==> src/rtl/mailbox_apb_port.sv <==
// APB3 slave front-end for one side of the inter-hart mailbox interrupt block.
// Turns register accesses into mailbox wr/rd strobes and counts mailbox interrupt edges.
module mailbox_apb_port #(
   parameter int unsigned ADDR_W  = 8,
   parameter int unsigned TIMEOUT = 15,
   parameter logic [7:0]  SIDE_ID = 8'h0A
) (
   input  logic              clk,
   input  logic              reset,
   input  logic              psel,
   input  logic              penable,
   input  logic              pwrite,
   input  logic [ADDR_W-1:0] paddr,
   input  logic [31:0]       pwdata,
   output logic [31:0]       prdata,
   output logic              pready,
   output logic              pslverr,
   output logic              mb_wr,
   output logic              mb_rd,
   output logic [2:0]        mb_wdata,
   input  logic [2:0]        mb_rdata,
   input  logic              mb_rvalid,
   input  logic              mp_irq
);

   typedef enum logic [1:0] {
      IDLE,
      RD_WAIT,
      RESP
   } state_e;

   localparam logic [1:0] OFF_CTRL   = 2'd0;
   localparam logic [1:0] OFF_STATUS = 2'd1;
   localparam logic [1:0] OFF_IRQCNT = 2'd2;
   localparam logic [7:0] CNT_LAST   = 8'(TIMEOUT - 1);

   state_e      state_q, state_d;
   logic [31:0] prdata_q, prdata_d;
   logic        pready_q, pready_d;
   logic        pslverr_q, pslverr_d;
   logic        mb_wr_q, mb_wr_d;
   logic        mb_rd_q, mb_rd_d;
   logic [2:0]  mb_wdata_q, mb_wdata_d;
   logic [7:0]  cnt_q, cnt_d;
   logic        sticky_to_q, sticky_to_d;
   logic [15:0] irqcnt_q, irqcnt_d;
   logic        mp_irq_q;

   logic        setup;
   logic [1:0]  reg_sel;
   logic        irq_clr;
   logic        irq_rise;
   logic [31:0] status_val;
   logic        unused_inputs;

   assign setup         = psel & ~penable;
   assign reg_sel       = paddr[3:2];
   assign irq_rise      = mp_irq & ~mp_irq_q;
   assign status_val    = {16'd0, SIDE_ID, 6'd0, sticky_to_q, mp_irq_q};
   assign unused_inputs = ^{paddr[ADDR_W-1:4], paddr[1:0], pwdata[31:3]};

   always_comb begin
      state_d     = state_q;
      prdata_d    = prdata_q;
      pready_d    = 1'b0;
      pslverr_d   = 1'b0;
      mb_wr_d     = 1'b0;
      mb_rd_d     = 1'b0;
      mb_wdata_d  = mb_wdata_q;
      cnt_d       = cnt_q;
      sticky_to_d = sticky_to_q;
      irq_clr     = 1'b0;

      unique case (state_q)
         IDLE: begin
            if (setup) begin
               unique case (reg_sel)
                  OFF_CTRL: begin
                     if (pwrite) begin
                        mb_wr_d    = 1'b1;
                        mb_wdata_d = pwdata[2:0];
                        pready_d   = 1'b1;
                     end else begin
                        mb_rd_d = 1'b1;
                        cnt_d   = 8'd0;
                        state_d = RD_WAIT;
                     end
                  end
                  OFF_STATUS: begin
                     pready_d = 1'b1;
                     if (pwrite) begin
                        pslverr_d = 1'b1;
                        prdata_d  = 32'd0;
                     end else begin
                        prdata_d = status_val;
                     end
                  end
                  OFF_IRQCNT: begin
                     pready_d = 1'b1;
                     if (pwrite) begin
                        irq_clr = 1'b1;
                     end else begin
                        prdata_d = {16'd0, irqcnt_q};
                     end
                  end
                  default: begin
                     pready_d  = 1'b1;
                     pslverr_d = 1'b1;
                     prdata_d  = 32'd0;
                  end
               endcase
            end
         end

         // The strobe cycle itself does not count toward the timeout window.
         RD_WAIT: begin
            if (!psel) begin
               state_d = IDLE;
            end else if (mb_rvalid) begin
               prdata_d = {29'd0, mb_rdata};
               pready_d = 1'b1;
               state_d  = RESP;
            end else if (mb_rd_q) begin
               cnt_d = 8'd0;
            end else if (cnt_q == CNT_LAST) begin
               prdata_d    = 32'd0;
               sticky_to_d = 1'b1;
               pready_d    = 1'b1;
               pslverr_d   = 1'b1;
               state_d     = RESP;
            end else begin
               cnt_d = cnt_q + 8'd1;
            end
         end

         RESP: begin
            state_d = IDLE;
         end

         default: begin
            state_d = IDLE;
         end
      endcase
   end

   always_comb begin
      irqcnt_d = irqcnt_q;
      if (irq_clr) begin
         irqcnt_d = irq_rise ? 16'd1 : 16'd0;
      end else if (irq_rise && (irqcnt_q != 16'hFFFF)) begin
         irqcnt_d = irqcnt_q + 16'd1;
      end
   end

   always_ff @(posedge clk or posedge reset) begin
      if (reset) begin
         state_q     <= IDLE;
         prdata_q    <= 32'd0;
         pready_q    <= 1'b0;
         pslverr_q   <= 1'b0;
         mb_wr_q     <= 1'b0;
         mb_rd_q     <= 1'b0;
         mb_wdata_q  <= 3'd0;
         cnt_q       <= 8'd0;
         sticky_to_q <= 1'b0;
         irqcnt_q    <= 16'd0;
         mp_irq_q    <= 1'b0;
      end else begin
         state_q     <= state_d;
         prdata_q    <= prdata_d;
         pready_q    <= pready_d;
         pslverr_q   <= pslverr_d;
         mb_wr_q     <= mb_wr_d;
         mb_rd_q     <= mb_rd_d;
         mb_wdata_q  <= mb_wdata_d;
         cnt_q       <= cnt_d;
         sticky_to_q <= sticky_to_d;
         irqcnt_q    <= irqcnt_d;
         mp_irq_q    <= mp_irq;
      end
   end

   assign prdata   = prdata_q;
   assign pready   = pready_q;
   assign pslverr  = pslverr_q;
   assign mb_wr    = mb_wr_q;
   assign mb_rd    = mb_rd_q;
   assign mb_wdata = mb_wdata_q;

endmodule

==> config.mk <==
export PLATFORM = ihp-sg13g2
export DESIGN_NAME = mailbox_apb_port
export DESIGN_NICKNAME = d
export VERILOG_FILES = /design/src/rtl/mailbox_apb_port.sv
export SDC_FILE = /design/constraint.sdc
export NUM_CORES = 1
export LEC_CHECK = 0
export ABC_CLOCK_PERIOD_IN_PS = 1400
export BUFFER_PORTS_ARGS = -buffer_cell sg13g2_buf_2
export CORE_MARGIN = 35
export CORE_UTILIZATION = 45
export CTS_CLUSTER_DIAMETER = 30
export CTS_CLUSTER_SIZE = 8
export DETAILED_ROUTE_END_ITERATION = 16
export GPL_TIMING_DRIVEN = 1
export PLACE_DENSITY = 0.75
export SYNTH_ARGS = -nofsm -noshare
export SYNTH_HDL_FRONTEND = slang
export SYNTH_SLANG_ARGS = --single-unit
==> constraint.sdc <==
create_clock -name clk -period 1.4 [get_ports clk]
set_input_delay 0.28 -clock clk [delete_from_list [all_inputs] [get_ports clk]]
set_output_delay 0.28 -clock clk [all_outputs]
set_load 0.005 [all_outputs]
* After elaboration in Yosys (flattened, before gate mapping)
Index checks and enable logic that the tools add are counted.
Cells by class: $add $sub $neg 2, eq/ne operators 17, multiplexer cells 51, bitwise operators 6, reduce and logical (&&, ||, !) cells 11
Operators by type and width (number):
- $mux 32 | 6
- $pmux 32 s3 | 1
- $pmux 32 s2 | 1
- $mux 8 | 7
- $mux 16 | 2
- $mux 1 | 21
- $add 16x1->16 const B | 1
- $ne 16x16->1 const B | 1
- $pmux 8 s2 | 1
- $mux 2 | 7
- $reduce_and 7->1 | 2
- $mux 12 | 1
- $ne 2x2->1 const B | 6
- $ne 3x3->1 const B | 4
- $reduce_and 5->1 | 2
- $add 8x1->8 const B | 1
- $eq 8x4->1 const B | 1
- $ne 4x4->1 const B | 2
- $pmux 1 s2 | 3
- $eq 2x1->1 const B | 2
- $logic_not 2->1 | 2
- $not 1->1 | 4
- $pmux 2 s2 | 1
- $reduce_and 4->1 | 1
- 5 further kinds | 7
Word-level totals: flip-flop bits (word level) 67, input port bits 50

* Depth between registers and ports, before layout
Gate-level depths: netlist of run 1.
depth after elaboration 6, depth in mapped cells 7, depth with buffers taken out 5

* Worst setup path before layout of run 1
Ideal clock, no wire load.
kind register to register, from register cnt_q[1], to register prdata_q[15], in the netlist prdata[15], arrival time 1023 ps, required time 1278 ps, slack 256 ps, stages on the path, launching flop included 8, clock period less this slack 1144 ps, cell sequence dfrbpq_1 -> nand2b_1 -> nor4_2 -> nand2_1 -> a22oi_1 -> buf_4 -> buf_8 -> mux2_1
Between the ends: word-level cells in the longest chain between the ends 3
Ends and longest elaborated chain:
- start, declared | line 44 | logic [7:0] cnt_q, cnt_d;
- start signal, assigned | line 176 | cnt_q <= cnt_d;
- $eq 8x4->1 | line 125 | end else if (cnt_q == CNT_LAST) begin
- $ne 3x3->1 (no line)
- $reduce_and 7->1 (no line)
- end signal, assigned | line 170 | prdata_q <= prdata_d;
- end, declared | line 38 | logic [31:0] prdata_q, prdata_d;
No other way between the ends. A chain may end at the register's enable or synchronous reset.

* Worst setup path in the final report of run 1
from register state_q[0], to register prdata_q[1], in the netlist prdata[1]
Between the ends: word-level cells in the longest chain between the ends 3, elaborated cells on any way between the ends 11, classes of those cells eq/ne: 7; mux: 1; reduce/logical: 3
Ends and longest elaborated chain:
- start, declared | line 37 | state_e state_q, state_d;
- start signal, assigned | line 169 | state_q <= state_d;
- $eq 2x1->1 / $logic_not 2->1 (equally long branches) | line 74 | unique case (state_q)
- $ne 3x3->1 (no line), or another cell as far along
- $reduce_and 7->1 (no line)
Several ways; a longest one is shown, not always the timed one.

==> summary.md, run 1 <==
| Metric | Value |
|---|---|
| Status | complete, no violations |
| CTS sink cnt | 51 |
| Die width | 172 µm |
| DIE HEIGHT | 172 µm |
| Min Hold Slack | around 150 ps |
| Largest net degree at the start of global routing | 9 |
| CP max-delay cell | dfrbpq_1 |
| CTS tree | built |
| Final setup vio count | 0 |
| Metal2 Use GR | approximately 10% |
| Sequential power share | 71.9% |
| Worst rel slew slack | 84.4% |
| PwrDens | 597 nW/µm² |
| Mean area per synthesized cell | 17.5 µm² |
| H-tree depth | 3 |
| Max Clk Rate | roughly 0.77 GHz |
| MaxCap Viol Count | 0 |
| Antenna Cells | 0 |
| Non-filler cells, final | 337 |
| Maximum clock path buffer count | 2 |
| # rows | 26 |
| Io pins | between 80 and 90 |
| Endpoints failing hold | 0 |
| Yosys warns | 1 |
| Worst path cell trace | nor2b_2 > and2_1 > nor2_1 > a22oi_1 > buf_2 > buf_1 > mux2_1 |
| HP Class | input port to flip-flop |
| Nets | 384 |
| GR peak layer | Metal2 |
| Synthesized flop and latch total | 51 |
| Seq/Total Area, Yosys | a little over half |
| DRT iter0 DRCs | 117 |
| Tmin final | about 1300 ps |
| Clk_skew | 6.54 ps |
| Synthesized instance count | 268 |
| GR Overflow Total | 0 |
| Synth Flop Type | dfrbpq_1 |
| Cell variety after synth | 33 |
| Post-synth top area share | 53.3% |
| Post-Route WL | 8520 µm |
| Vias per inst | 5.81 |
| P&R area growth vs syn | 13.8% |
| Critical path required time | 1520 ps |
| Count leader, synth | dfrbpq_1 |
| Switching power | 0.000572 W |
| Peak supply drop | 6.77 mV |
| GRT Overall Usage | 3.96% |
| Tap Cells | 0 |
| RSZ-0062 raised after global routing | false |
| Critical path capture point type | flip-flop |
| Final Instance Area | between 5000 and 6000 µm² |
| DR vias | a little under 2k |
| WP buf/inv | 2 |
| Setup TNS | 0 ps |
| Initial Util | between 40% and 50% |
| P_int | 0.00261 W |
| Mapped cell area | 4690 µm² |
| Util after Layout | ~53% |
| CP max stage delay | between 200 and 250 ps |
| Clock tree root driver cell | buf_4 |
| Top post-synthesis cells by area | dfrbpq_1 (53%), mux2_1 (7.4%), a21oi_1 (3.9%) |
| Detailed Routing Iterations Pass 1 | 4 |
| Worst slew pin tran | 391 ps |
| Dpl hpwl | 7020 µm |
| Crit path max fanout | 8 |
| Placed cell areas | just over 5000 µm² |
| CTS Buf Count | 9 |
| Die Area | between 20000 and 30000 µm² |
| Clock power frac | 17.4% |
| Post-cts resize count | 0 |
| Initial antenna violation count | 0 |
| Pins Over Slew Limit | 0 |
| Metal3 Use GR | 5.96% |
| Gpl congestion | 0.499 |
| Synth area leader | dfrbpq_1 |
| Metal4 usage in global routing | 0% |
| Pins over their fanout limit | 0 |
| Critical path arrival | ~1400 ps |
| Cell Count Post-Placement | 323 |
| Port buffer count | 37 |
| DRC | 0 |
| Setup bufs post-CTS | 0 |
| Startpoint types | flip-flop |
| Core box area | roughly 10000 µm² |
| Hold buffers post-CTS | 0 |
| Routed wire length per instance | 25.3 µm |
| Clock Latency Late Sink | 240 ps |
| Net Sw Frac | 18.0% |
| Vias in the first global route | 1977 |
| Critical path class | flip-flop to flip-flop |
| Combinational Power Share | 10.8% |
| Leakage | 316 nW |
| Period utilization | 92.8% |
| Final ANT Viol Nets | 0 |
| Global-route wire length before repair | 12900 µm |
| Post-synth top cells | dfrbpq_1 (51), a21oi_1 (20), buf_1 (19), mux2_1 (19), nor2_1 (18) |
| Share of cells above drive strength 1 | 17.2% |
| Worst-path clk slew | ~50 ps |
| Largest delay contributor family on the critical path | simple AND/OR/NAND/NOR gates |
-- kinds of logic (layout without fill, tap and decap cells) --
logic type / count (synthesis) / count (layout) / synth area share, %
muxes: 19 / 19 / 7.35
buffers and inverters: 40 / 94 / 6.23
DFF: 51 / 51 / 53.3
and+or+nand+nor: 104 / 104 / 21.2
xor gates and xnor gates: 7 / 7 / 2.17
AOI/OAI and AO/OA: 46 / 46 / 9.59
other: 1 / 16 / 0.155
-- per-stage QoR --
step                total power (W)  setup slack, ps
floorplan                   0.00252             19.8
global route                0.00332             5.52
detailed placement          0.00266              130
CTS                         0.00321              122
finish                      0.00319              101
global placement            0.00264              130
-- per-layer routing --
| metal | vias to the layer above | share of wire, % | wire [µm] |
|---|---|---|---|
| Metal4 | 0 | 1.9 | 160 |
| Metal1 | 1069 | - | - |
| Metal3 | 34 | 43 | 3630 |
| Metal5 | - | 0 | 0 |
| Metal2 | 854 | 55 | 4730 |
-- placed cells by master (no fill, tap or decap), drive strengths merged, types with 12 or more instances in the layout --
cell / n
buf: 72
dfrbpq: 51
inv: 22
a21oi: 20
mux2: 19
nor2: 18
tielo: 16
and2: 15
o21ai: 14
nand2: 12
-- flip-flops by register name, summed over array words and instances (netlist names) --
| name | count |
|---|---|
| irqcnt_q | 16 |
| prdata | 16 |
| cnt_q | 8 |
| mb_wdata | 3 |
| state_q | 2 |
| mb_rd | 1 |
| mb_wr | 1 |
| mp_irq_q | 1 |
| pready | 1 |
| pslverr | 1 |
| sticky_to_q | 1 |
-- worst register-to-register path: stages, from the launching register on --
cell,delay (ps)
dfrbpq_1,240
nor2b_2,220
and2_1,150
nor2_1,40
a22oi_1,90
buf_2,160
buf_1,120
mux2_1,160
-- power groups by stage --
stage | logic [W] | clock network (W) | registers, W
floorplan | 0.000222 | 0 | 0.00229
CTS | 0.000347 | 0.000575 | 0.00229
detailed placement | 0.000346 | 0 | 0.00232
finish | 0.000343 | 0.000553 | 0.00229
global placement | 0.000334 | 0 | 0.00231
global route | 0.000389 | 0.000630 | 0.00230
-- path summary, 6_finish.rpt --
| check | startpoint | to | slack (ps) | cells after the start |
|---|---|---|---|---|
| worst max-delay path | state_q[0]$_DFFE_PP0P_ | prdata[1]$_DFFE_PP0P_ | 100 | 7 |
| worst min-delay path | mp_irq | mp_irq_q$_DFF_PP0_ | 150 | 1 |
| worst max register to register | state_q[0]$_DFFE_PP0P_ | prdata[1]$_DFFE_PP0P_ | 100 | 7 |
| worst min register to register | sticky_to_q$_DFFE_PP0P_ | sticky_to_q$_DFFE_PP0P_ | 300 | 2 |
| max in group asynchronous | reset | irqcnt_q[10]$_DFFE_PP0P_ | 700 | 4 |
| min in group asynchronous | reset | irqcnt_q[1]$_DFFE_PP0P_ | 390 | 2 |
-- cell type report --
cell class,count,area [µm²]
fill,563,4660
sequential,51,2500
multi-input combinational,176,1890
timing repair buffer,63,581
clock buffer,9,131
tie,16,116
inverter,17,92.5
clock inverter,5,27.2
Note: power is estimated with default switching activity, not from simulation.
==> run 2, diff against run 1 <==
--- a/config.mk
+++ b/config.mk
@@ -5,6 +5,7 @@
 export SDC_FILE = /design/constraint.sdc
 export NUM_CORES = 1
 export LEC_CHECK = 0
+export ABC_AREA = 1
 export ABC_CLOCK_PERIOD_IN_PS = 1400
 export BUFFER_PORTS_ARGS = -buffer_cell sg13g2_buf_2
 export CORE_MARGIN = 35
@@ -14,6 +15,7 @@
 export DETAILED_ROUTE_END_ITERATION = 16
 export GPL_TIMING_DRIVEN = 1
 export PLACE_DENSITY = 0.75
+export SLEW_MARGIN = 25
 export SYNTH_ARGS = -nofsm -noshare
 export SYNTH_HDL_FRONTEND = slang
 export SYNTH_SLANG_ARGS = --single-unit
==> run 2 against run 1 <==
Compared with the run above: the flow now finishes with violations (negative setup slack); sequential share of layout area fell by 3.7 points; count of clock-buffer cells in the layout stayed put; synthesized area rose by 1.0%; clock power up 2%; power fell by 1.4%; flip-flop and latch count is the same; combinational power grew 8.7%; non-clock buffer count grew 36; clock skew down 1.8 ps; cell area up 8.9%; sequential power shrank 3%; critical path type unchanged; critical endpoint is now irqcnt_q[10]$_DFFE_PP0P_; largest power group unchanged.
==> summary.md, run 2 <==
| Metric | Value |
|---|---|
| Status | complete, but fails checks |
| Failing checks | negative setup slack |
| DIE HEIGHT | 173 µm (+0.30%) |
| Most frequent cells in the layout | buf_2 (48), dfrbpq_1 (47), inv_1 (46), buf_1 (43), nand2_1 (35) |
| Mean area per synthesized cell | 15.3 µm² (-13%) |
| Yosys warns | 1 (unchanged) |
| Seq/Total Area, Yosys | 52.8% (-0.53 points) |
| Util after Layout | 57.9% (+4.5 points) |
| Cell mode on critical path | nor3_2 |
| Initial Util | 47.1% (+0.25 points) |
| Final ANT Viol Nets | 0 (unchanged) |
| Port buffer count | 37 (unchanged) |
| Critical path capture point type | flip-flop |
| Nets | 461 (+20%) |
| Die Area | 29800 µm² (+0.60%) |
| Multi-input logic area | 1890 µm² (-0.29%) |
| Mapped cell area | 4740 µm² (+1.0%) |
| # rows | 26 (unchanged) |
| Largest family of logic cells by synthesized area | simple AND/OR/NAND/NOR gates |
| Maximum clock path buffer count | 2 (unchanged) |
| Routed wire length per instance | 23.5 µm (-7.0%) |
| XOR/XNOR Fraction of Synth Area | 2.15% (-0.022 points) |
| Crit path max fanout | 5 (-3) |
| MaxCap Viol Count | 0 (unchanged) |
| H-tree depth | 3 (unchanged) |
| Final setup vio count | 16 (+16) |
| Pins over their fanout limit | 0 (unchanged) |
| Synthesized flop and latch total | 51 (unchanged) |
| Cell variety after synth | 25 (-24%) |
| GR Overflow Total | 0 (unchanged) |
| GRT Overall Usage | 4.47% (+0.51 points) |
| RSZ-0062 raised after global routing | true |
| CP max-delay cell | dfrbpq_2 |
| Gpl congestion | 0.521 (+4.3%) |
| Antenna Cells | 0 (unchanged) |
| Pins Over Slew Limit | 0 (unchanged) |
| Fillers | 555 (-1.4%) |
| Mux cell area share after synthesis | 1.92% (-5.4 points) |
| Synth area leader | dfrbpq_1 |
| Post-synth top area share | 52.8% (-0.53 points) |
| Post-Route WL | 9740 µm (+14%) |
| Share of cells above drive strength 1 | 22.2% (+5.0 points) |
| Worst path cell trace | nand2_2 > nor3_2 > nand4_1 > buf_2 > nor3_2 > nand4_1 > nor3_2 > nand3_1 > buf_4 > nand2_2 > buf_2 > nand3_1 > nand2_1 |
| CTS sink cnt | 51 (unchanged) |
| Initial antenna violation count | 0 (unchanged) |
| Worst rel slew slack | 90.8% (+6.4 points) |
| Critical path arrival | 1680 ps (+260 ps) |
| Synth Flop Type | dfrbpq_1 |
| Simple-gate area share of the yosys netlist | 24.3% (+3.1 points) |
| CTS Buf Count | 9 (unchanged) |
| Metal2 Use GR | 10.9% (+0.53 points) |
| DRC | 0 (unchanged) |
| PwrDens | 540 nW/µm² (-9.5%) |
| Worst slew pin tran | 231 ps (-161 ps) |
| Synthesized instance count | 310 (+16%) |
| Tmin final | 1570 ps (+267 ps) |
| Metal4 usage in global routing | 0% (unchanged) |
| Detailed Routing Iterations Pass 1 | 4 (unchanged) |
| Core box area | 10000 µm² (+0.47%) |
| HP Class | input port to flip-flop |
| Clock tree root driver cell | buf_4 |
| P&R area growth vs syn | 22.8% |
| Count leader, synth | dfrbpq_1 |
| Critical path class | flip-flop to flip-flop |
| Dpl hpwl | 7780 µm (+11%) |
| Vias per inst | 5.60 (-3.6%) |
| Largest net degree at the start of global routing | 9 (unchanged) |
| GR peak layer | Metal2 |
| Clk_skew | 4.75 ps (-1.78 ps) |
| Clock Latency Late Sink | 230 ps (about the same) |
| Worst-path clk slew | 50 ps (about the same) |
| Most common cell after layout, fill and taps aside | buf_2 |
| Period utilization | 112% (+19 points) |
| Top post-synthesis cells by area | dfrbpq_1 (53%), nand2_1 (5.7%), inv_1 (5.1%) |
| Io pins | 89 (unchanged) |
| Vias in the first global route | 2335 (+18%) |
| Tap Cells | 0 (unchanged) |
| Register Area | 2510 µm² (+0.29%) |
| Global-route wire length before repair | 14800 µm (+15%) |
| Peak supply drop | 6.90 mV (+2.0%) |
| Max Clk Rate | 0.639 GHz (-17%) |
| Critical path required time | 1520 ps (about the same) |
| DR vias | 2318 (+18%) |
| Startpoint types | flip-flop |
| Metal3 Use GR | 7.36% (+1.4 points) |
| CP max stage delay | 200 ps (-40 ps) |
| Post-synthesis compound-gate area fraction | 9.57% (-0.017 points) |
| DRT iter0 DRCs | 118 (+0.85%) |
| Final worst slack | -166 ps (-267 ps) |
| CTS tree | built |
| Endpoints failing hold | 0 (unchanged) |
| Min Hold Slack | 140 ps (-9.37 ps) |
| Die width | 173 µm (+0.30%) |
| Leakage | 291 nW (-7.9%) |
| Hold buffers post-CTS | 0 (unchanged) |
| Post-synth top cells | dfrbpq_1 (51), inv_1 (44), nand2_1 (37) |
run 2: changes by cell type in the layout (fill, tap and decap cells not counted), sizes merged, moves of 11 or more:
cell | previous run | this run
and2 | 15 | 0
buf | 72 | 108
inv | 22 | 49
mux2 | 19 | 5
nand2 | 12 | 39
nand3 | 9 | 25
nor3 | 10 | 21
run 2: logic make-up (layout without fill, tap and decap cells):
kind of cell           count (synthesis)  after routing
other                                  1             16
flip-flops                            51             51
buffers and inverters                 68            157
XOR/XNOR                               7              7
AND/OR/NAND/NOR                      134            134
AO/OA/AOI/OAI                         44             44
multiplexers                           5              5
run 2: per-layer routing:
| metal | routed length [µm] | vias to the layer above |
|---|---|---|
| Metal4 | 150 | 0 |
| Metal1 | - | 1239 |
| Metal2 | 5100 | 1055 |
| Metal3 | 4480 | 24 |
| Metal5 | 0 | - |
run 2: cell type report:
cell class	instances	area share [%]
Tie cell	16	2.00
Sequential cell	51	43.1
Clock buffer	9	2.25
Inverter	44	4.28
Clock inverter	5	0.468
Timing Repair Buffer	99	15.5
Multi-Input combinational cell	190	32.4
run 2: power breakdown:
part,switching [W],internal (W)
combinational,0.000205,0.000168
sequential,0.0000479,0.00216
clock,0.000315,0.000248
total,0.000568,0.00257
run 2: worst paths after layout:
kind	start	endpoint	slack (ps)	depth (start not counted)
max in group asynchronous	reset	irqcnt_q[6]$_DFFE_PP0P_	700	3
setup / recovery	irqcnt_q[1]$_DFFE_PP0P_	irqcnt_q[10]$_DFFE_PP0P_	-170	13
min in group asynchronous	reset	irqcnt_q[13]$_DFFE_PP0P_	400	2
hold reg to reg	sticky_to_q$_DFFE_PP0P_	sticky_to_q$_DFFE_PP0P_	290	1
hold / removal	mp_irq	mp_irq_q$_DFF_PP0_	140	1
setup reg to reg	irqcnt_q[1]$_DFFE_PP0P_	irqcnt_q[10]$_DFFE_PP0P_	-170	13
run 2: critical path, delay by kind of cell, from the launching register on:
family | cells | cell delay (ps)
buf+inv | 3 | 330
flops | 1 | 200
simple gates | 10 | 920
run 2: what timing repair did:
item,CTS,global route
setup endpoints to repair,16,32
pin swaps,0,2
setup buffers,2,4
resized for setup,3,22
cloned,0,0
run 2: stage by stage:
| stage | area (µm²) | total power, W | instances | TNS (ps) | setup slack, ps |
|---|---|---|---|---|---|
| 2_1_floorplan | 4860 | 0.00243 | 325 | -1900 | -140 |
| 3_3_place_gp | 5470 | 0.00257 | 394 | -1820 | -130 |
| 3_5_place_dp | 5470 | 0.00258 | 394 | -1940 | -141 |
| 4_1_cts | 5670 | 0.00315 | 410 | -2300 | -168 |
| 5_1_grt | 5810 | 0.00326 | 414 | -4530 | -310 |
| 6_report | 5810 | 0.00314 | 414 | -2220 | -166 |
==> run 3, diff against run 2 <==
--- a/config.mk
+++ b/config.mk
@@ -7,14 +7,14 @@
 export LEC_CHECK = 0
 export ABC_AREA = 1
 export ABC_CLOCK_PERIOD_IN_PS = 1400
-export BUFFER_PORTS_ARGS = -buffer_cell sg13g2_buf_2
-export CORE_MARGIN = 35
+export CORE_MARGIN = 30
 export CORE_UTILIZATION = 45
 export CTS_CLUSTER_DIAMETER = 30
 export CTS_CLUSTER_SIZE = 8
 export DETAILED_ROUTE_END_ITERATION = 16
+export DONT_BUFFER_PORTS = 1
 export GPL_TIMING_DRIVEN = 1
-export PLACE_DENSITY = 0.75
+export SKIP_CTS_REPAIR_TIMING = 1
 export SLEW_MARGIN = 25
 export SYNTH_ARGS = -nofsm -noshare
 export SYNTH_HDL_FRONTEND = slang
==> run 3 against run 2 <==
Compared with the run above: the flow still finishes with violations (negative setup slack); worst hold slack worse by 73 ps; non-clock buffer count down 37; first-iteration DRC count decreased by 9.3%; power shrank 1.1%; count of clock-buffer cells in the layout unchanged; core utilization decreased by 5.5 points; combinational power down 15%; clock skew increased by 5.3 ps; routed wire length is 7.0% lower; cell area fell by 6.1%; critical path depth is the same; critical endpoint is now irqcnt_q[9]$_DFFE_PP0P_.
==> summary.md, run 3 (synthesized netlist as in run 2, its figures left out) <==
| Metric | Value |
|---|---|
| Most common cell after layout, fill and taps aside | dfrbpq_1 |
| # rows | 27 (+3.8%) |
| Initial Util | 45.4% (-1.7 points) |
| Die width | 163 µm (-5.8%) |
| MaxCap Viol Count | 0 (unchanged) |
| Tap Cells | 0 (unchanged) |
| CP max-delay cell | dfrbpq_1 |
| Largest delay contributor family on the critical path | simple AND/OR/NAND/NOR gates |
| Hold wc startpoint | mp_irq |
| Post-Route WL | 9060 µm (-7.0%) |
| Global-route wire length before repair | 13800 µm (-6.8%) |
| Antenna Cells | 0 (unchanged) |
| CTS tree | built |
| Multi-input logic area | 1850 µm² (-2.0%) |
| Worst rel slew slack | 89.0% (-1.8 points) |
| Worst Hold Path Cells | 0 (-1) |
| Setup TNS | -2150 ps (+62.0 ps) |
| Io pins | 89 (unchanged) |
| Critical path arrival | 1670 ps (about the same) |
| WP buf/inv | 4 (+1) |
| Die Area | 26400 µm² (-11%) |
| DIE HEIGHT | 163 µm (-5.8%) |
| Clock Latency Late Sink | 240 ps (about the same) |
| Endpoints failing hold | 0 (unchanged) |
| Detailed Routing Iterations Pass 1 | 4 (unchanged) |
| Worst-path clk slew | 50 ps (about the same) |
| Register Area | 2510 µm² (unchanged) |
| PwrDens | 569 nW/µm² (+5.2%) |
| Pins Over Slew Limit | 0 (unchanged) |
| Largest net degree at the start of global routing | 9 (unchanged) |
| Failing checks | negative setup slack |
| GRT Overall Usage | 4.67% (+0.21 points) |
| Critical path required time | 1520 ps (about the same) |
| P&R area growth vs syn | 15.3% |
| Final ANT Viol Nets | 0 (unchanged) |
| HP Class | input port to flip-flop |
| H-tree depth | 3 (unchanged) |
| GR Overflow Total | 0 (unchanged) |
| Most frequent cells in the layout | dfrbpq_1 (47), inv_1 (45), buf_1 (41), nand2_1 (36) |
| Status | complete, but fails checks |
| Period utilization | 111% (-1.0 points) |
| DRC | 0 (unchanged) |
| Final worst slack | -151 ps (+14.1 ps) |
| Fillers | 612 (+10%) |
| WHS Endpoint | mp_irq_q$_DFF_PP0_ |
| Tmin final | 1550 ps (-14.1 ps) |
| Worst R2R Setup Slack | -150 ps (about the same) |
| Core box area | 10400 µm² (+3.8%) |
| Nets | 424 (-8.0%) |
| Peak supply drop | 4.35 mV (-37%) |
| CTS sink cnt | 51 (unchanged) |
| Initial antenna violation count | 0 (unchanged) |
| Crit path max fanout | 6 (+1) |
| Port buffer count | 0 (-100%) |
| Startpoint types | flip-flop |
| Routed wire length per instance | 24.0 µm (+2.2%) |
| Clk_skew | 10.1 ps (+5.33 ps) |
| Gpl congestion | 0.513 (-1.5%) |
| DRT iter0 DRCs | 107 (-9.3%) |
| CTS Buf Count | 9 (unchanged) |
| Dpl hpwl | 7260 µm (-6.6%) |
| Final setup vio count | 16 (unchanged) |
| Pins over their fanout limit | 0 (unchanged) |
| Critical path capture point type | flip-flop |
| Critical path class | flip-flop to flip-flop |
| Final Instance Area | 5460 µm² (-6.1%) |
| R2R cell count | 13 (unchanged) |
| Cell mode on critical path | nor3_2 |
| Vias per inst | 5.73 (+2.3%) |
| R2R Path End | irqcnt_q[9]$_DFFE_PP0P_ |
| CP max stage delay | 200 ps (about the same) |
| Worst slew pin tran | 275 ps (+44.1 ps) |
| Reg-to-reg critical path startpoint | irqcnt_q[3]$_DFFE_PP0P_ |
| Worst path cell trace | inv_2 > nor3_2 > nand4_1 > buf_2 > nor3_2 > nand4_1 > buf_2 > nor3_2 > nand3_1 > nand2_2 > buf_8 > nand3_1 > nand2_1 |
| RSZ-0062 raised after global routing | true |
| Placed cell areas | 5170 µm² (-5.5%) |
| DR vias | 2159 (-6.9%) |
| Share of cells above drive strength 1 | 13.8% (-8.4 points) |
| Max Clk Rate | 0.645 GHz (+0.91%) |
| Maximum clock path buffer count | 2 (unchanged) |
| Leakage | 331 nW (+14%) |
| Vias in the first global route | 2203 (-5.7%) |
| Clock tree root driver cell | buf_4 |
[run 3: cell count changes in the layout (fill, tap and decap cells not counted), sizes merged]
cell	change
buf	-37
[run 3: where the power goes]
| part | switching [W] | internal [W] |
|---|---|---|
| clock network | 0.000327 | 0.000248 |
| registers | 0.0000539 | 0.00216 |
| logic | 0.000179 | 0.000138 |
[run 3: layout make-up]
class	instances	share of cell area, %
Inverter	44	4.52
Sequential cell	51	45.9
Multi-Input combinational cell	190	33.8
Timing Repair Buffer	62	10.8
Clock buffer	9	2.39
Tie cell	16	2.13
Clock inverter	5	0.498
[run 3: how the worst max path moves through the flow]
stage	endpoint	depth (start not counted)	slack, ps	start
floorplan	irqcnt_q[6]$_DFFE_PP0P_	11	-140	irqcnt_q[0]$_DFFE_PP0P_
global placement	irqcnt_q[13]$_DFFE_PP0P_	11	-100	irqcnt_q[1]$_DFFE_PP0P_
detailed placement	irqcnt_q[7]$_DFFE_PP0P_	11	-150	irqcnt_q[1]$_DFFE_PP0P_
CTS	irqcnt_q[4]$_DFFE_PP0P_	11	-170	irqcnt_q[3]$_DFFE_PP0P_
global route	irqcnt_q[10]$_DFFE_PP0P_	13	-270	irqcnt_q[1]$_DFFE_PP0P_
finish	irqcnt_q[9]$_DFFE_PP0P_	13	-150	irqcnt_q[3]$_DFFE_PP0P_
[run 3: metrics by stage]
stage / util [%] / hold WS, ps / cells / worst slack, ps / power (W)
CTS: 51.1 / 55.7 / 372 / -169 / 0.00310
detailed placement: 49.5 / 275 / 358 / -155 / 0.00254
floorplan: - / 261 / 325 / -140 / 0.00243
global placement: 49.5 / 276 / 358 / -95.8 / 0.00253
finish: 52.3 / 66.7 / 377 / -151 / 0.00311
global route: 52.3 / 31.9 / 377 / -268 / 0.00321
[run 3: routing by layer]
metal	routed length [µm]	vias up	track usage (%)	part of all wire, %
Metal1	-	1173	-	-
Metal4	97	0	0	1.1
Metal2	4450	959	10.3	49
Metal3	4510	27	8.56	50
Metal5	0	-	0	0
